$ cat src/rtl/central_register_bank_if.sv
// Bus interface between the service-gate decoder (master) and the central register
// bank (slave): write bus, clear/write/read gates, the wire-OR read bus and A overflow.
// When CRB_MON_EN is defined the monitor select/data pair is carried as well.
interface central_register_bank_if #(
  parameter int WIDTH     = 16,
  parameter int MON_IDX_W = 3
);
  logic [WIDTH-1:0] WL;
  logic             CAG, CQG, CZG, CBG;
  logic             CLG1G, CLG2G;
  logic             WAG_n, WLG_n, WQG_n, WZG_n, WBG_n;
  logic             RAG_n, RLG_n, RQG_n, RZG_n;
  logic             RBHG_n, RBLG_n;
  logic [WIDTH-1:0] RL;
  logic             A_OVF;
`ifdef CRB_MON_EN
  logic [MON_IDX_W-1:0] MON_SEL;
  logic [WIDTH-1:0]     MON_DATA;
`endif

  modport master (
    output WL, CAG, CQG, CZG, CBG, CLG1G, CLG2G,
    output WAG_n, WLG_n, WQG_n, WZG_n, WBG_n,
    output RAG_n, RLG_n, RQG_n, RZG_n, RBHG_n, RBLG_n,
    input  RL, A_OVF
`ifdef CRB_MON_EN
    , output MON_SEL, input MON_DATA
`endif
  );

  modport slave (
    input  WL, CAG, CQG, CZG, CBG, CLG1G, CLG2G,
    input  WAG_n, WLG_n, WQG_n, WZG_n, WBG_n,
    input  RAG_n, RLG_n, RQG_n, RZG_n, RBHG_n, RBLG_n,
    output RL, A_OVF
`ifdef CRB_MON_EN
    , input MON_SEL, output MON_DATA
`endif
  );
endinterface

$ cat src/rtl/central_register_bank.sv
// Central register bank: holds A, L, Q, Z, B and responds to decoded clear, write
// and read gates. Clear-then-OR update on each rising SIM_CLK edge, combinational
// wire-OR read bus, registered A overflow flag.
// Optional feature macro CRB_MON_EN adds a registered monitor port (MON_SEL/MON_DATA).
module central_register_bank #(
  parameter int WIDTH     = 16,
  parameter int MON_IDX_W = 3
) (
  input  logic                    SIM_CLK,
  input  logic                    SIM_RST,
  central_register_bank_if.slave  bus
);

  // L is cleared in two pieces: the low part (bits 14:1) and the top two bits (16:15)
  localparam int L_SPLIT = WIDTH - 2;

  logic [WIDTH-1:0] a_q, l_q, q_q, z_q, b_q;
  logic [WIDTH-1:0] a_next, l_next, q_next, z_next, b_next;
  logic [WIDTH-1:0] l_keep;
  logic             a_ovf_q;

  // Next values: clear first, then OR in the write bus; write never overwrites
  always_comb begin
    l_keep = '1;
    if (bus.CLG1G) l_keep[L_SPLIT-1:0]     = '0;
    if (bus.CLG2G) l_keep[WIDTH-1:L_SPLIT] = '0;
    a_next = (bus.CAG ? '0 : a_q) | (bus.WAG_n ? '0 : bus.WL);
    l_next = (l_q & l_keep)       | (bus.WLG_n ? '0 : bus.WL);
    q_next = (bus.CQG ? '0 : q_q) | (bus.WQG_n ? '0 : bus.WL);
    z_next = (bus.CZG ? '0 : z_q) | (bus.WZG_n ? '0 : bus.WL);
    b_next = (bus.CBG ? '0 : b_q) | (bus.WBG_n ? '0 : bus.WL);
  end

  // Register state and the overflow flag derived from the incoming A value
  always_ff @(posedge SIM_CLK or negedge SIM_RST) begin
    if (!SIM_RST) begin
      a_q     <= '0;
      l_q     <= '0;
      q_q     <= '0;
      z_q     <= '0;
      b_q     <= '0;
      a_ovf_q <= 1'b0;
    end else begin
      a_q     <= a_next;
      l_q     <= l_next;
      q_q     <= q_next;
      z_q     <= z_next;
      b_q     <= b_next;
      a_ovf_q <= a_next[WIDTH-1] ^ a_next[WIDTH-2];
    end
  end

  // Wire-OR read bus; B can be read as upper and lower halves independently
  always_comb begin
    bus.RL = '0;
    if (!bus.RAG_n)  bus.RL = bus.RL | a_q;
    if (!bus.RLG_n)  bus.RL = bus.RL | l_q;
    if (!bus.RQG_n)  bus.RL = bus.RL | q_q;
    if (!bus.RZG_n)  bus.RL = bus.RL | z_q;
    if (!bus.RBHG_n) bus.RL = bus.RL | {b_q[WIDTH-1:WIDTH/2], {(WIDTH/2){1'b0}}};
    if (!bus.RBLG_n) bus.RL = bus.RL | {{(WIDTH/2){1'b0}}, b_q[WIDTH/2-1:0]};
  end

  assign bus.A_OVF = a_ovf_q;

`ifdef CRB_MON_EN
  logic [WIDTH-1:0] mon_q;

  // Monitor snapshot of the selected register, one edge behind; unused selects read 0
  always_ff @(posedge SIM_CLK or negedge SIM_RST) begin
    if (!SIM_RST) begin
      mon_q <= '0;
    end else begin
      case (bus.MON_SEL)
        MON_IDX_W'(0): mon_q <= a_q;
        MON_IDX_W'(1): mon_q <= l_q;
        MON_IDX_W'(2): mon_q <= q_q;
        MON_IDX_W'(3): mon_q <= z_q;
        MON_IDX_W'(4): mon_q <= b_q;
        default:       mon_q <= '0;
      endcase
    end
  end

  assign bus.MON_DATA = mon_q;
`endif

endmodule

$ cat src/flat_wrapper.sv
// flat-port wrapper written by rule: the top's interface ports become plain ports
module central_register_bank_flat 
#(
  parameter int WIDTH     = 16,
  parameter int MON_IDX_W = 3
)
  (SIM_CLK, SIM_RST, bus_WL, bus_CAG, bus_CQG, bus_CZG, bus_CBG, bus_CLG1G, bus_CLG2G, bus_WAG_n, bus_WLG_n, bus_WQG_n, bus_WZG_n, bus_WBG_n, bus_RAG_n, bus_RLG_n, bus_RQG_n, bus_RZG_n, bus_RBHG_n, bus_RBLG_n, bus_RL, bus_A_OVF);
  central_register_bank_if #(.WIDTH(WIDTH), .MON_IDX_W(MON_IDX_W)) bus_i ();
  input  logic SIM_CLK;
  input  logic SIM_RST;
  input wire logic [$bits(bus_i.WL)-1:0] bus_WL;
  input wire logic [$bits(bus_i.CAG)-1:0] bus_CAG;
  input wire logic [$bits(bus_i.CQG)-1:0] bus_CQG;
  input wire logic [$bits(bus_i.CZG)-1:0] bus_CZG;
  input wire logic [$bits(bus_i.CBG)-1:0] bus_CBG;
  input wire logic [$bits(bus_i.CLG1G)-1:0] bus_CLG1G;
  input wire logic [$bits(bus_i.CLG2G)-1:0] bus_CLG2G;
  input wire logic [$bits(bus_i.WAG_n)-1:0] bus_WAG_n;
  input wire logic [$bits(bus_i.WLG_n)-1:0] bus_WLG_n;
  input wire logic [$bits(bus_i.WQG_n)-1:0] bus_WQG_n;
  input wire logic [$bits(bus_i.WZG_n)-1:0] bus_WZG_n;
  input wire logic [$bits(bus_i.WBG_n)-1:0] bus_WBG_n;
  input wire logic [$bits(bus_i.RAG_n)-1:0] bus_RAG_n;
  input wire logic [$bits(bus_i.RLG_n)-1:0] bus_RLG_n;
  input wire logic [$bits(bus_i.RQG_n)-1:0] bus_RQG_n;
  input wire logic [$bits(bus_i.RZG_n)-1:0] bus_RZG_n;
  input wire logic [$bits(bus_i.RBHG_n)-1:0] bus_RBHG_n;
  input wire logic [$bits(bus_i.RBLG_n)-1:0] bus_RBLG_n;
  output wire logic [$bits(bus_i.RL)-1:0] bus_RL;
  output wire logic [$bits(bus_i.A_OVF)-1:0] bus_A_OVF;
  assign bus_i.WL = bus_WL;
  assign bus_i.CAG = bus_CAG;
  assign bus_i.CQG = bus_CQG;
  assign bus_i.CZG = bus_CZG;
  assign bus_i.CBG = bus_CBG;
  assign bus_i.CLG1G = bus_CLG1G;
  assign bus_i.CLG2G = bus_CLG2G;
  assign bus_i.WAG_n = bus_WAG_n;
  assign bus_i.WLG_n = bus_WLG_n;
  assign bus_i.WQG_n = bus_WQG_n;
  assign bus_i.WZG_n = bus_WZG_n;
  assign bus_i.WBG_n = bus_WBG_n;
  assign bus_i.RAG_n = bus_RAG_n;
  assign bus_i.RLG_n = bus_RLG_n;
  assign bus_i.RQG_n = bus_RQG_n;
  assign bus_i.RZG_n = bus_RZG_n;
  assign bus_i.RBHG_n = bus_RBHG_n;
  assign bus_i.RBLG_n = bus_RBLG_n;
  assign bus_RL = bus_i.RL;
  assign bus_A_OVF = bus_i.A_OVF;
  central_register_bank #(.WIDTH(WIDTH), .MON_IDX_W(MON_IDX_W)) u_core (.SIM_CLK(SIM_CLK), .SIM_RST(SIM_RST), .bus(bus_i));
endmodule
$ cat config.mk
export PLATFORM = asap7
export DESIGN_NAME = central_register_bank_flat
export DESIGN_NICKNAME = d
export VERILOG_FILES = /design/src/rtl/central_register_bank_if.sv /design/src/rtl/central_register_bank.sv /design/src/flat_wrapper.sv
export SDC_FILE = /design/constraint.sdc
export NUM_CORES = 1
export LEC_CHECK = 0
export BUFFER_PORTS_ARGS = -buffer_cell BUFx2_ASAP7_75t_R
export CAP_MARGIN = 20
export CORE_AREA = 1 1 14.4 14.6
export CORNER = BC
export CTS_CLUSTER_DIAMETER = 40
export CTS_CLUSTER_SIZE = 30
export DETAILED_ROUTE_END_ITERATION = 10
export DIE_AREA = 0 0 15.4 15.6
export GPL_TIMING_DRIVEN = 0
export PLACE_DENSITY_LB_ADDON = 0.15
export SLEW_MARGIN = 10
export SYNTH_ARGS = -nofsm -noshare
export SYNTH_HDL_FRONTEND = slang
export SYNTH_SLANG_ARGS = --single-unit
$ cat constraint.sdc
# times in ps, capacitances in fF
create_clock -name SIM_CLK -period 140 [get_ports SIM_CLK]
set_input_delay 7 -clock SIM_CLK [delete_from_list [all_inputs] [get_ports SIM_CLK]]
set_output_delay 7 -clock SIM_CLK [all_outputs]
set_load 1 [all_outputs]
==> impl_results.html, run 1 <==
<table>
<tr><th>Metric</th><th>Value</th></tr>
<tr><th colspan="2">Power and ir drop</th></tr>
<tr><td>Int Power</td><td>~0.0014 W</td></tr>
<tr><td>Part of the power in combinational logic</td><td>roughly 27%</td></tr>
<tr><td>Power density over the cells</td><td>between 20000 and 30000 nW/um^2</td></tr>
<tr><td>Clock group share of total power</td><td>a little under a third</td></tr>
<tr><td>Sequential Power Share</td><td>about two fifths</td></tr>
<tr><td>VDD IR max</td><td>0.00667 V</td></tr>
<tr><td>Total leakage power</td><td>around 32 nW</td></tr>
<tr><td>Switch share</td><td>31.0%</td></tr>
<tr><td>Net load switching power</td><td>approximately 0.0006 W</td></tr>
<tr><th colspan="2">Synth</th></tr>
<tr><td>Per-instance average area after synthesis</td><td>0.206 sq um</td></tr>
<tr><td>Simple-gate area share of the yosys netlist</td><td>under 10%</td></tr>
<tr><td>Post-synthesis cell type count</td><td>13</td></tr>
<tr><td>Synthesis warning total</td><td>1</td></tr>
<tr><td>Xor-xnor portion of the synthesized cell area</td><td>less than 1%</td></tr>
<tr><td>Cell type with the highest aggregate area in the netlist</td><td>DFFASRHQNx1_ASAP7_75t_R</td></tr>
<tr><td>Top cells by area, synth</td><td>DFFASRHQNx1_ASAP7_75t_R (59%), OAI22x1_ASAP7_75t_R (22%), OA222x2_ASAP7_75t_R (5.3%), OA22x2_ASAP7_75t_R (4.5%), NAND2x1_ASAP7_75t_R (2.7%)</td></tr>
<tr><td>Synth Flop Type</td><td>DFFASRHQNx1_ASAP7_75t_R</td></tr>
<tr><td>Main combinational cell family by area after synthesis</td><td>compound AO/OA/AOI/OAI gates</td></tr>
<tr><td>Synth cell count leaders</td><td>DFFASRHQNx1_ASAP7_75t_R (81), OAI22x1_ASAP7_75t_R (80), NAND2x1_ASAP7_75t_R (16), OA222x2_ASAP7_75t_R (16), OA22x2_ASAP7_75t_R (16)</td></tr>
<tr><td>Total of flip-flops plus latches after synthesis</td><td>just over 80</td></tr>
<tr><td>Share of the synthesized area in compound gates (AO/OA/AOI/OAI)</td><td>32.1%</td></tr>
<tr><td>Seq/Total Area, Yosys</td><td>between 50% and 60%</td></tr>
<tr><td>Synthesized instance count</td><td>254</td></tr>
<tr><td>Area of the mapped netlist</td><td>52.4 sq um</td></tr>
<tr><td>Share of synthesized cell area in full adder, half adder and majority cells</td><td>0%</td></tr>
<tr><td>Top-count cell post-synth</td><td>DFFASRHQNx1_ASAP7_75t_R</td></tr>
<tr><td>Share of the synthesized area in the top cell type</td><td>58.6%</td></tr>
<tr><td>Async set or reset register ratio after synthesis</td><td>100%</td></tr>
<tr><th colspan="2">Setup path</th></tr>
<tr><td>Peak fanout along the critical path</td><td>2</td></tr>
<tr><td>Element type at the critical path end</td><td>primary output</td></tr>
<tr><td>Setup slack on the worst flop-to-flop path</td><td>about 42 ps</td></tr>
<tr><td>Launch instance of the worst register-to-register path</td><td>u_core.l_q[2]</td></tr>
<tr><td>Reg2Reg Depth</td><td>3</td></tr>
<tr><td>Worst Setup SP</td><td>u_core.q_q[0]</td></tr>
<tr><td>Setup Crit Path Kind</td><td>flip-flop to primary output</td></tr>
<tr><td>Worst r2r dst</td><td>u_core.l_q[2]</td></tr>
<tr><td>Worst EP arrival</td><td>~140 ps</td></tr>
<tr><td>Category of the worst setup path launch point</td><td>flip-flop</td></tr>
<tr><td>Worst EP required</td><td>133 ps</td></tr>
<tr><td>Destination of the critical timing path</td><td>bus_RL[0]</td></tr>
<tr><th colspan="2">Place</th></tr>
<tr><td>HPWL reported at the end of detailed placement</td><td>871 um</td></tr>
<tr><td>Final weighted congestion of routability-driven global placement</td><td>approximately 0.53</td></tr>
<tr><td>Post-place instance area</td><td>62.3 sq um</td></tr>
<tr><td>Count of input and output buffers</td><td>39</td></tr>
<tr><td>Cell count after placement</td><td>around 480</td></tr>
<tr><th colspan="2">Cells and area</th></tr>
<tr><td>Number of fill cells in the layout</td><td>between 900 and 1000</td></tr>
<tr><td>Share of layout cells above drive strength 1</td><td>~50%</td></tr>
<tr><td>Number of antenna cells inserted</td><td>0</td></tr>
<tr><td>Post-Layout Cell Count</td><td>around 640</td></tr>
<tr><td>Layout Cell Area excl Fill</td><td>76.4 sq um</td></tr>
<tr><td>Total Nets Final</td><td>574</td></tr>
<tr><td>Synth-to-layout area growth</td><td>45.8%</td></tr>
<tr><th colspan="2">CTS</th></tr>
<tr><td>Clock tree from TritonCTS</td><td>done</td></tr>
<tr><td>Clock buffer count from CTS</td><td>9</td></tr>
<tr><td>Number of sinks driven by the clock tree</td><td>between 80 and 90</td></tr>
<tr><td>Post-CTS clock slew at the launch and capture registers of the worst setup and hold paths</td><td>about 19 ps</td></tr>
<tr><td>Htree depth</td><td>3</td></tr>
<tr><td>Clock tree buffer depth</td><td>2</td></tr>
<tr><td>CTS root buf</td><td>BUFx4_ASAP7_75t_R</td></tr>
<tr><td>Skew-Pair Late Insertion Delay</td><td>slightly below 50 ps</td></tr>
<tr><th colspan="2">Timing</th></tr>
<tr><td>Max-slew violation count</td><td>0</td></tr>
<tr><td>Setup slack of the critical path after layout</td><td>-10.6 ps</td></tr>
<tr><td>Final number of hold-violating endpoints</td><td>0</td></tr>
<tr><td>Worst hold margin</td><td>4.88 ps</td></tr>
<tr><td>Max-Slew Margin vs Limit</td><td>between 70 and 80%</td></tr>
<tr><td>Unrepaired setup endpoints after global routing</td><td>yes</td></tr>
<tr><td>Peak clock frequency supported by timing</td><td>about 6.6 GHz</td></tr>
<tr><td>Worst-case clock skew</td><td>a little over 3 ps</td></tr>
<tr><td>Share of the clock period used by the worst path after layout</td><td>108%</td></tr>
<tr><td>Clock period minus final worst setup slack</td><td>151 ps</td></tr>
<tr><td>Transition time at the pin with the least slew margin</td><td>about 80 ps</td></tr>
<tr><td>Final setup viols</td><td>16</td></tr>
<tr><th colspan="2">Job</th></tr>
<tr><td>Number of maximum-capacitance constraint violations</td><td>0</td></tr>
<tr><th colspan="2">Floorplan</th></tr>
<tr><td>Standard-cell row count</td><td>50</td></tr>
<tr><td>IO Count</td><td>between 50 and 60</td></tr>
<tr><td>Starting Density</td><td>29.1%</td></tr>
<tr><td>Floorplan core area</td><td>180 sq um</td></tr>
<tr><td>Width of the die</td><td>between 15 and 20 um</td></tr>
<tr><td>Die outline area</td><td>240 sq um</td></tr>
<tr><td>Floorplan die height</td><td>about 16 um</td></tr>
<tr><th colspan="2">GRT</th></tr>
<tr><td>First-pass GRT wire length</td><td>2190 um</td></tr>
<tr><td>Pin count of the biggest net entering global routing</td><td>31</td></tr>
<tr><td>Via count of the first global-routing pass</td><td>just over 4000</td></tr>
<tr><td>Total track usage</td><td>between 7 and 8%</td></tr>
<tr><td>GR Overflow Total</td><td>0</td></tr>
<tr><th colspan="2">Drt</th></tr>
<tr><td>Number of violations reported at the end of detailed-routing iteration 0</td><td>between 70 and 80</td></tr>
<tr><td>Remaining DRCs</td><td>0</td></tr>
<tr><td>WL final</td><td>roughly 1400 um</td></tr>
<tr><td>Residual antenna-violating net count after detailed routing</td><td>0</td></tr>
<tr><td>Via-to-Cell Ratio</td><td>around 6.5</td></tr>
<tr><td>Avg WL per Cell</td><td>2.24 um</td></tr>
<tr><td>Pre-antenna DRT Iters</td><td>4</td></tr>
<tr><td>Number of vias after detailed routing</td><td>4200</td></tr>
<tr><th colspan="2">Status</th></tr>
<tr><td>Status</td><td>finished with violations</td></tr>
<tr><td>Failing checks</td><td>negative setup slack</td></tr>
<tr><th colspan="2">Worst hold path</th></tr>
<tr><td>Worst min path class</td><td>input port to asynchronous set/reset pin</td></tr>
</table>
-- per-stage QoR --
step | util [%] | worst slack (ps) | setup TNS (ps) | total power (W)
detailed placement | 34.6 | 24.8 | 0 | 0.00122
global route | 42.4 | -17.7 | -240 | 0.00204
finish | 42.4 | -10.6 | -131 | 0.00198
CTS | 41.7 | -13.9 | -175 | 0.00197
global placement | 34.2 | 25.1 | 0 | 0.00121
floorplan | - | 50.5 | 0 | 0.00111
-- worst min path at each step --
stage,start,endpoint,slack (ps),cells after the start
after floorplan,SIM_RST,u_core.a_q[0],-10,0
after global placement,bus_CAG,u_core.a_q[0],17,2
after detailed placement,bus_CAG,u_core.a_q[2],17,2
after CTS,SIM_RST,u_core.z_q[12],2,5
after global routing,bus_CLG1G,u_core.l_q[0],2,5
final,SIM_RST,u_core.z_q[11],5,5
-- area by class of cell --
type                    count  area [sq um]  share of cell area (%)
plain buffers              26          2.49                    3.27
well taps                 100          2.92                    3.82
clock inverters             3         0.248                   0.325
clock buffers              13          1.63                    2.14
multi-input cells         129          18.4                    24.1
tie cells                  81          3.54                    4.64
inverters                  17         0.773                    1.01
flip-flops and latches     81          30.7                    40.2
repair buffers            194          15.7                    20.5
-- repair_timing --
item / CTS / global route
hold endpoints to repair: 103 / 0
gates resized for setup: 16 / 0
endpoints found under the setup margin: 16 / 16
setup buffers: 40 / 15
pin swaps: 32 / 11
hold buffers: 98 / 0
gates cloned: 0 / 0
-- flip-flops by register name, indices dropped and copies added, names as in the netlist --
name              cells
u_core.a_q           16
u_core.b_q           16
u_core.bus.A_OVF      1
u_core.l_q           16
u_core.q_q           16
u_core.z_q           16
-- worst max-delay path: stages (launching register included) --
cell and delay, ps:
DFFASRHQNx1_ASAP7_75t_R 47, OA222x2_ASAP7_75t_R 27, NAND2x1_ASAP7_75t_R 8, BUFx3_ASAP7_75t_R 13
-- metal layers --
| metal | track usage [%] | wire, um |
|---|---|---|
| M6 | 0 | 0 |
| M2 | 16.4 | 584 |
| M3 | 15.3 | 725 |
| M4 | 1.53 | 75 |
| M5 | 2.75 | 53 |
| M7 | 0 | 0 |
-- layout by cell type (no fill, tap or decap), drive strengths merged --
cell type / count
TIEHI: 81
OA22: 16
NAND2: 16
XOR2: 1
DFFASRHQN: 81
OA222: 16
OAI22: 80
INV: 20
BUF: 233
-- power by group through the flow --
stage | Sequential (W) | Clock (W) | Combinational, W
after floorplan | 0.000845 | 0 | 0.000262
after global placement | 0.000854 | 0 | 0.000357
after detailed placement | 0.000853 | 0 | 0.000366
after CTS | 0.000826 | 0.000626 | 0.000515
after global routing | 0.000829 | 0.000652 | 0.000563
final | 0.000825 | 0.000613 | 0.000540
-- kinds of logic (layout without fill, tap and decap cells) --
logic type / Yosys count / count (layout)
xor gates and xnor gates: 1 / 1
and+or+nand+nor: 16 / 16
DFF: 81 / 81
buffers and inverters: 43 / 253
AOI/OAI and AO/OA: 112 / 112
other: 1 / 81
(Power assumes the default switching activity.)
==> run 2, diff against run 1 <==
- ABC_AREA: unset -> 1
- CORE_AREA: 1 1 14.4 14.6 -> 1 1 14.9 15.1
- DIE_AREA: 0 0 15.4 15.6 -> 0 0 15.9 16.1
- MAX_ROUTING_LAYER: unset -> M5
- clock period: 140 -> 138 ps (I/O delays scaled with it)
==> impl_results.html, run 2 <==
<table>
<tr><th>Metric</th><th>Value</th></tr>
<tr><th colspan="2">Timing</th></tr>
<tr><td>Peak clock frequency supported by timing</td><td>6.60 GHz</td></tr>
<tr><td>Clock period minus final worst setup slack</td><td>around 150 ps</td></tr>
<tr><td>Share of the clock period used by the worst path after layout</td><td>110%</td></tr>
<tr><td>Setup slack of the critical path after layout</td><td>-13.6 ps</td></tr>
<tr><td>Aggregate negative setup slack</td><td>-161 ps</td></tr>
<tr><td>Transition time at the pin with the least slew margin</td><td>between 70 and 80 ps</td></tr>
<tr><td>Final setup viols</td><td>16</td></tr>
<tr><td>Final number of hold-violating endpoints</td><td>0</td></tr>
<tr><td>Max-Slew Margin vs Limit</td><td>between 70% and 80%</td></tr>
<tr><td>Unrepaired setup endpoints after global routing</td><td>yes</td></tr>
<tr><td>Max-slew violation count</td><td>0</td></tr>
<tr><td>Worst hold margin</td><td>2.93 ps</td></tr>
<tr><td>Worst-case clock skew</td><td>0.111 ps</td></tr>
<tr><th colspan="2">Floorplan</th></tr>
<tr><td>IO Count</td><td>52</td></tr>
<tr><td>Standard-cell row count</td><td>slightly above 50</td></tr>
<tr><td>Starting Density</td><td>a little under 30%</td></tr>
<tr><td>Die outline area</td><td>256 sq um</td></tr>
<tr><td>Floorplan die height</td><td>about 16 um</td></tr>
<tr><td>Floorplan core area</td><td>around 190 sq um</td></tr>
<tr><td>Width of the die</td><td>around 16 um</td></tr>
<tr><th colspan="2">Cells and area</th></tr>
<tr><td>Layout Cell Area excl Fill</td><td>about 80 sq um</td></tr>
<tr><td>Total Nets Final</td><td>between 600 and 700</td></tr>
<tr><td>Leading cell types in the layout, fill and taps excluded</td><td>BUFx2_ASAP7_75t_R (158), INVx1_ASAP7_75t_R (84), DFFASRHQNx1_ASAP7_75t_R (81), TIEHIx1_ASAP7_75t_R (81), AO22x1_ASAP7_75t_R (70)</td></tr>
<tr><td>Share of layout cells above drive strength 1</td><td>36.1%</td></tr>
<tr><td>Most common cell after layout, fill and taps aside</td><td>BUFx2_ASAP7_75t_R</td></tr>
<tr><td>Fin util</td><td>just over 40%</td></tr>
<tr><td>Number of antenna cells inserted</td><td>0</td></tr>
<tr><td>Synth-to-layout area growth</td><td>39.5%</td></tr>
<tr><th colspan="2">Power and ir drop</th></tr>
<tr><td>Power density over the cells</td><td>25600 nW/um^2</td></tr>
<tr><td>Int Power</td><td>between 0.001 and 0.0015 W</td></tr>
<tr><td>Clock group share of total power</td><td>about a third</td></tr>
<tr><td>Net load switching power</td><td>~0.0006 W</td></tr>
<tr><td>Part of the power in combinational logic</td><td>about 24%</td></tr>
<tr><td>Total leakage power</td><td>between 30 and 40 nW</td></tr>
<tr><td>Switch share</td><td>about 29%</td></tr>
<tr><td>VDD IR max</td><td>0.00709 V</td></tr>
<tr><td>Sequential Power Share</td><td>~41%</td></tr>
<tr><th colspan="2">Synth</th></tr>
<tr><td>Synth Flop Type</td><td>DFFASRHQNx1_ASAP7_75t_R</td></tr>
<tr><td>Top-count cell post-synth</td><td>INVx1_ASAP7_75t_R</td></tr>
<tr><td>Post-synthesis cell type count</td><td>15</td></tr>
<tr><td>Cell type with the highest aggregate area in the netlist</td><td>DFFASRHQNx1_ASAP7_75t_R</td></tr>
<tr><td>Area of the mapped netlist</td><td>56.5 sq um</td></tr>
<tr><td>Top cells by area, synth</td><td>DFFASRHQNx1_ASAP7_75t_R (54%), AO22x1_ASAP7_75t_R (16%), INVx1_ASAP7_75t_R (6.5%), NOR2x1_ASAP7_75t_R (6.5%), OAI22x1_ASAP7_75t_R (5.9%)</td></tr>
<tr><td>Share of the synthesized area in the top cell type</td><td>54.3%</td></tr>
<tr><td>Per-instance average area after synthesis</td><td>~0.16 sq um</td></tr>
<tr><td>Synthesized instance count</td><td>around 350</td></tr>
<tr><td>Async set or reset register ratio after synthesis</td><td>100%</td></tr>
<tr><td>Seq/Total Area, Yosys</td><td>a little over half</td></tr>
<tr><td>Synthesis warning total</td><td>1</td></tr>
<tr><td>Synth cell count leaders</td><td>INVx1_ASAP7_75t_R (84), DFFASRHQNx1_ASAP7_75t_R (81), AO22x1_ASAP7_75t_R (70)</td></tr>
<tr><td>Total of flip-flops plus latches after synthesis</td><td>81</td></tr>
<tr><th colspan="2">Drt</th></tr>
<tr><td>Number of vias after detailed routing</td><td>4273</td></tr>
<tr><td>Routed length on M4</td><td>about 90 um</td></tr>
<tr><td>Number of violations reported at the end of detailed-routing iteration 0</td><td>86</td></tr>
<tr><td>Remaining DRCs</td><td>0</td></tr>
<tr><td>Residual antenna-violating net count after detailed routing</td><td>0</td></tr>
<tr><td>Pre-antenna DRT Iters</td><td>4</td></tr>
<tr><td>WL final</td><td>around 1400 um</td></tr>
<tr><td>M2 Routed Length</td><td>roughly 600 um</td></tr>
<tr><td>Via-to-Cell Ratio</td><td>~5.9</td></tr>
<tr><td>Avg WL per Cell</td><td>between 1.5 and 2 um</td></tr>
<tr><td>M3 WL</td><td>around 700 um</td></tr>
<tr><th colspan="2">Place</th></tr>
<tr><td>Count of input and output buffers</td><td>48</td></tr>
<tr><td>Post-place instance area</td><td>roughly 67 sq um</td></tr>
<tr><td>Final weighted congestion of routability-driven global placement</td><td>between 0.5 and 0.6</td></tr>
<tr><td>HPWL reported at the end of detailed placement</td><td>~920 um</td></tr>
<tr><th colspan="2">GRT</th></tr>
<tr><td>Most used routing layer in global routing</td><td>M2</td></tr>
<tr><td>GR Overflow Total</td><td>0</td></tr>
<tr><td>First-pass GRT wire length</td><td>between 2000 and 2500 um</td></tr>
<tr><td>M2 capacity usage during global routing</td><td>between 15 and 20%</td></tr>
<tr><td>M3 track utilization from global routing</td><td>13.8%</td></tr>
<tr><td>Total track usage</td><td>a little under a tenth</td></tr>
<tr><td>Via count of the first global-routing pass</td><td>4292</td></tr>
<tr><td>Pin count of the biggest net entering global routing</td><td>32</td></tr>
<tr><td>M4 global-route usage</td><td>between 1.5 and 2%</td></tr>
<tr><th colspan="2">CTS</th></tr>
<tr><td>Htree depth</td><td>3</td></tr>
<tr><td>Clock buffer count from CTS</td><td>9</td></tr>
<tr><td>CTS root buf</td><td>BUFx4_ASAP7_75t_R</td></tr>
<tr><td>Clock tree from TritonCTS</td><td>done</td></tr>
<tr><td>Post-CTS clock slew at the launch and capture registers of the worst setup and hold paths</td><td>around 19 ps</td></tr>
<tr><td>Skew-Pair Late Insertion Delay</td><td>approximately 46 ps</td></tr>
<tr><td>Clock tree buffer depth</td><td>2</td></tr>
<tr><td>Number of sinks driven by the clock tree</td><td>~80</td></tr>
<tr><th colspan="2">Worst hold path</th></tr>
<tr><td>Worst min path class</td><td>input port to asynchronous set/reset pin</td></tr>
<tr><th colspan="2">Status</th></tr>
<tr><td>Status</td><td>finished with violations</td></tr>
<tr><td>Failing checks</td><td>negative setup slack</td></tr>
<tr><th colspan="2">Setup path</th></tr>
<tr><td>Highest-delay cell along the critical path</td><td>DFFASRHQNx1_ASAP7_75t_R</td></tr>
<tr><td>Element type at the critical path end</td><td>primary output</td></tr>
<tr><td>Category of the worst setup path launch point</td><td>flip-flop</td></tr>
<tr><td>Largest incremental delay on the critical path</td><td>47 ps</td></tr>
<tr><td>Worst EP arrival</td><td>about 140 ps</td></tr>
<tr><td>Ordered list of cells on the worst path</td><td>OAI22x1 &gt; NOR2x1 &gt; NAND2x1 &gt; BUFx3</td></tr>
<tr><td>Setup Crit Path Kind</td><td>flip-flop to primary output</td></tr>
<tr><td>Worst EP required</td><td>about 130 ps</td></tr>
<tr><td>Peak fanout along the critical path</td><td>2</td></tr>
<tr><th colspan="2">Job</th></tr>
<tr><td>Number of maximum-capacitance constraint violations</td><td>0</td></tr>
</table>
-- run 2: worst paths after layout --
check,startpoint,end,slack [ps],depth (start not counted)
setup reg to reg,u_core.a_q[14],u_core.bus.A_OVF,25,4
hold / removal,SIM_RST,u_core.q_q[10],3,5
hold reg to reg,u_core.q_q[10],u_core.q_q[10],47,2
setup / recovery,u_core.l_q[7],bus_RL[7],-14,4
max in group asynchronous,SIM_RST,u_core.l_q[1],89,6
min in group SIM_CLK,bus_CLG1G,u_core.l_q[2],7,5
-- run 2: critical path, delay by kind of cell (launching register included) --
family,cells,cell delay [ps]
AOI/OAI and AO/OA,1,15
buffers and inverters,1,14
DFF,1,47
and+or+nand+nor,2,21
-- run 2: metrics by stage --
step | setup WS (ps) | total power [W] | cells
CTS | -15.4 | 0.00202 | 720
global route | -20.1 | 0.00209 | 725
global placement | 23.8 | 0.00122 | 582
detailed placement | 24.9 | 0.00123 | 584
floorplan | 40.2 | 0.00110 | 432
finish | -13.6 | 0.00202 | 725
-- run 2: layout make-up --
type	instances	area, sq um
tap	102	2.97
tie	81	3.54
inverter	85	3.73
timing repair buffer	176	13.7
sequential	81	30.7
buffer	17	1.91
fill	1023	112
clock buffer	15	2.10
multi-input combinational	168	20.1
-- run 2: timing repair --
action | CTS | global route
hold buffers | 112 | 1
hold endpoints to repair | 103 | 1
pin swaps | 17 | 16
endpoints found under the setup margin | 16 | 16
resized for setup | 15 | 0
setup buffers | 9 | 4
-- run 2: logic make-up after synthesis --
logic type	count (synthesis)	share of synthesized area, %
buffers and inverters	102	9.98
other	1	0.0774
and+or+nand+nor	59	9.26
xor gates and xnor gates	1	0.310
DFF	81	54.3
AOI/OAI and AO/OA	108	26.1
-- run 2: power groups by stage --
stage / combinational (W) / clock [W] / sequential (W)
after global placement: 0.000364 / 0 / 0.000861
after global routing: 0.000517 / 0.000732 / 0.000841
after detailed placement: 0.000373 / 0 / 0.000860
after CTS: 0.000482 / 0.000704 / 0.000839
final: 0.000489 / 0.000695 / 0.000838
after floorplan: 0.000249 / 0 / 0.000853
-- run 2: per-layer routing --
metal	vias up	part of all wire, %
M3	198	49
M2	2417	43
M7	-	0
M4	34	6.3
M1	1624	-
M6	0	0
M5	0	2.3
==> run 3, diff against run 2 <==
- ABC_CLOCK_PERIOD_IN_PS: unset -> 138
- MAX_ROUTING_LAYER: M5 -> unset
==> impl_results.html, run 3 (synthesized netlist as in run 2, its figures left out) <==
<table>
<tr><th>Metric</th><th>Value</th></tr>
<tr><th colspan="2">Timing</th></tr>
<tr><td>Final setup viols</td><td>16</td></tr>
<tr><td>Aggregate negative setup slack</td><td>-160 ps</td></tr>
<tr><td>Worst-case clock skew</td><td>about 0.11 ps</td></tr>
<tr><td>Max-Slew Margin vs Limit</td><td>about 77%</td></tr>
<tr><td>Peak clock frequency supported by timing</td><td>between 6 and 7 GHz</td></tr>
<tr><td>Setup slack of the critical path after layout</td><td>-13.7 ps</td></tr>
<tr><td>Clock period minus final worst setup slack</td><td>between 150 and 200 ps</td></tr>
<tr><td>Unrepaired setup endpoints after global routing</td><td>yes</td></tr>
<tr><td>Share of the clock period used by the worst path after layout</td><td>110%</td></tr>
<tr><td>Final number of hold-violating endpoints</td><td>0</td></tr>
<tr><td>Max-slew violation count</td><td>0</td></tr>
<tr><td>Transition time at the pin with the least slew margin</td><td>between 70 and 80 ps</td></tr>
<tr><th colspan="2">Setup path</th></tr>
<tr><td>Highest-delay cell along the critical path</td><td>DFFASRHQNx1_ASAP7_75t_R</td></tr>
<tr><td>Worst EP required</td><td>around 130 ps</td></tr>
<tr><td>Largest incremental delay on the critical path</td><td>between 40 and 50 ps</td></tr>
<tr><td>Setup Crit Path Kind</td><td>flip-flop to primary output</td></tr>
<tr><td>Number of buffer and inverter instances along the worst setup path</td><td>1</td></tr>
<tr><td>Critical path's most frequent cell</td><td>NOR2x1_ASAP7_75t_R</td></tr>
<tr><td>Ordered list of cells on the worst path</td><td>NOR2x1 &gt; NOR2x1 &gt; NAND3x1 &gt; BUFx2</td></tr>
<tr><td>Peak fanout along the critical path</td><td>2</td></tr>
<tr><td>Number of cells on the critical path</td><td>4</td></tr>
<tr><td>Category of the worst setup path launch point</td><td>flip-flop</td></tr>
<tr><td>Gate family responsible for the most delay along the worst path</td><td>flip-flops</td></tr>
<tr><td>Worst EP arrival</td><td>between 100 and 150 ps</td></tr>
<tr><td>Reg2Reg Depth</td><td>4</td></tr>
<tr><td>Element type at the critical path end</td><td>primary output</td></tr>
<tr><th colspan="2">Drt</th></tr>
<tr><td>Remaining DRCs</td><td>0</td></tr>
<tr><td>WL final</td><td>~1400 um</td></tr>
<tr><td>Number of vias after detailed routing</td><td>roughly 4300</td></tr>
<tr><td>Number of violations reported at the end of detailed-routing iteration 0</td><td>100</td></tr>
<tr><td>Via-to-Cell Ratio</td><td>slightly below 6</td></tr>
<tr><td>Pre-antenna DRT Iters</td><td>3</td></tr>
<tr><td>M3 WL</td><td>between 600 and 700 um</td></tr>
<tr><td>M2 Routed Length</td><td>about 600 um</td></tr>
<tr><td>Avg WL per Cell</td><td>1.97 um</td></tr>
<tr><td>Residual antenna-violating net count after detailed routing</td><td>0</td></tr>
<tr><td>Routed length on M4</td><td>100 um</td></tr>
<tr><th colspan="2">Place</th></tr>
<tr><td>HPWL reported at the end of detailed placement</td><td>around 920 um</td></tr>
<tr><td>Count of input and output buffers</td><td>48</td></tr>
<tr><td>Final weighted congestion of routability-driven global placement</td><td>~0.53</td></tr>
<tr><th colspan="2">Cells and area</th></tr>
<tr><td>Share of layout cells above drive strength 1</td><td>about 36%</td></tr>
<tr><td>Total Nets Final</td><td>approximately 650</td></tr>
<tr><td>Most common cell after layout, fill and taps aside</td><td>BUFx2_ASAP7_75t_R</td></tr>
<tr><td>Area of the multi-input gates</td><td>20.1 sq um</td></tr>
<tr><td>Synth-to-layout area growth</td><td>39.5%</td></tr>
<tr><td>Sequential cell area</td><td>around 31 sq um</td></tr>
<tr><td>Leading cell types in the layout, fill and taps excluded</td><td>BUFx2_ASAP7_75t_R (158), INVx1_ASAP7_75t_R (84), DFFASRHQNx1_ASAP7_75t_R (81), TIEHIx1_ASAP7_75t_R (81), AO22x1_ASAP7_75t_R (70)</td></tr>
<tr><td>Number of fill cells in the layout</td><td>about 1000</td></tr>
<tr><td>Number of antenna cells inserted</td><td>0</td></tr>
<tr><th colspan="2">CTS</th></tr>
<tr><td>Clock buffer count from CTS</td><td>9</td></tr>
<tr><td>Post-CTS clock slew at the launch and capture registers of the worst setup and hold paths</td><td>~19 ps</td></tr>
<tr><td>Clock tree from TritonCTS</td><td>done</td></tr>
<tr><td>CTS root buf</td><td>BUFx4_ASAP7_75t_R</td></tr>
<tr><td>Clock tree buffer depth</td><td>2</td></tr>
<tr><td>Skew-Pair Late Insertion Delay</td><td>approximately 46 ps</td></tr>
<tr><td>Htree depth</td><td>3</td></tr>
<tr><td>Number of sinks driven by the clock tree</td><td>a little over 80</td></tr>
<tr><th colspan="2">GRT</th></tr>
<tr><td>M2 capacity usage during global routing</td><td>between 15 and 20%</td></tr>
<tr><td>GR Overflow Total</td><td>0</td></tr>
<tr><td>M3 track utilization from global routing</td><td>13.8%</td></tr>
<tr><td>M4 global-route usage</td><td>roughly 1.9%</td></tr>
<tr><td>First-pass GRT wire length</td><td>between 2000 and 2500 um</td></tr>
<tr><td>Most used routing layer in global routing</td><td>M2</td></tr>
<tr><td>Pin count of the biggest net entering global routing</td><td>32</td></tr>
<tr><td>Total track usage</td><td>under 10%</td></tr>
<tr><td>Via count of the first global-routing pass</td><td>4301</td></tr>
<tr><th colspan="2">Power and ir drop</th></tr>
<tr><td>VDD IR max</td><td>about 0.0071 V</td></tr>
<tr><td>Total leakage power</td><td>between 30 and 40 nW</td></tr>
<tr><td>Power density over the cells</td><td>approximately 26000 nW/um^2</td></tr>
<tr><td>Total Power</td><td>0.00202 W</td></tr>
<tr><th colspan="2">Floorplan</th></tr>
<tr><td>Starting Density</td><td>between 20% and 30%</td></tr>
<tr><td>IO Count</td><td>52</td></tr>
<tr><td>Die outline area</td><td>256 sq um</td></tr>
<tr><td>Standard-cell row count</td><td>between 50 and 60</td></tr>
<tr><td>Width of the die</td><td>around 16 um</td></tr>
<tr><td>Floorplan die height</td><td>16.1 um</td></tr>
<tr><td>Floorplan core area</td><td>~190 sq um</td></tr>
<tr><th colspan="2">Worst hold path</th></tr>
<tr><td>Worst min path class</td><td>input port to asynchronous set/reset pin</td></tr>
<tr><th colspan="2">Job</th></tr>
<tr><td>Number of maximum-capacitance constraint violations</td><td>0</td></tr>
<tr><th colspan="2">Status</th></tr>
<tr><td>Failing checks</td><td>negative setup slack</td></tr>
<tr><td>Status</td><td>finished with violations</td></tr>
</table>
run 3: cell counts in the layout (fill, tap and decap cells not counted):
No cell type changed its count.
run 3: timing repair:
action	4_1_cts	5_1_grt
hold buffers	112	1
setup endpoints to repair	16	16
setup buffers	9	4
pin swaps	17	16
endpoints found under the hold margin	103	2
gates resized for setup	15	0
run 3: layout make-up:
| cell class | count | area share [%] |
|---|---|---|
| tap | 102 | 3.77 |
| multi-input combinational | 168 | 25.5 |
| sequential | 81 | 38.9 |
| tie | 81 | 4.49 |
| clock buffer | 15 | 2.66 |
| timing repair buffer | 176 | 17.4 |
| inverter | 85 | 4.73 |
| buffer | 17 | 2.42 |
run 3: per-layer routing:
| layer | up-vias | part of all wire, % |
|---|---|---|
| M6 | 0 | 0 |
| M3 | 200 | 48 |
| M1 | 1624 | - |
| M5 | 0 | 2.4 |
| M2 | 2457 | 42 |
| M7 | - | 0 |
| M4 | 31 | 7.0 |
run 3: worst reg2reg max path: stages (launching register included):
cell and delay (ps):
DFFASRHQNx1_ASAP7_75t_R 48, BUFx3_ASAP7_75t_R 17, NOR2x1_ASAP7_75t_R 8, NOR2x1_ASAP7_75t_R 13, XOR2x1_ASAP7_75t_R 17
run 3: path summary, 6_finish.rpt:
kind	start	endpoint	slack, ps
worst max-delay path	u_core.q_q[15]	bus_RL[15]	-14
worst min-delay path	SIM_RST	u_core.q_q[10]	3
worst max register to register	u_core.a_q[14]	u_core.bus.A_OVF	25
worst min register to register	u_core.q_q[10]	u_core.q_q[10]	47
max in group asynchronous	SIM_RST	u_core.l_q[1]	90
min in group SIM_CLK	bus_CLG1G	u_core.l_q[2]	6
run 3: where the power goes:
group / internal, W / switching (W)
combinational: 0.000255 / 0.000234
sequential: 0.000781 / 0.0000566
clock: 0.000392 / 0.000304
total: 0.00143 / 0.000594
run 3: through the flow:
stage                     instances  utilization (%)  area [sq um]  worst slack, ps  hold WS, ps
final                           725             41.4          78.8            -13.7         2.57
after global routing            725             41.4          78.8            -20.2         1.28
after CTS                       720             41.2          78.4            -15.4        0.224
after detailed placement        584             35.3          67.1             24.9         16.9
after global placement          582             34.9          66.5             23.9         16.7
after floorplan                 432                -          60.0             40.2        -10.0
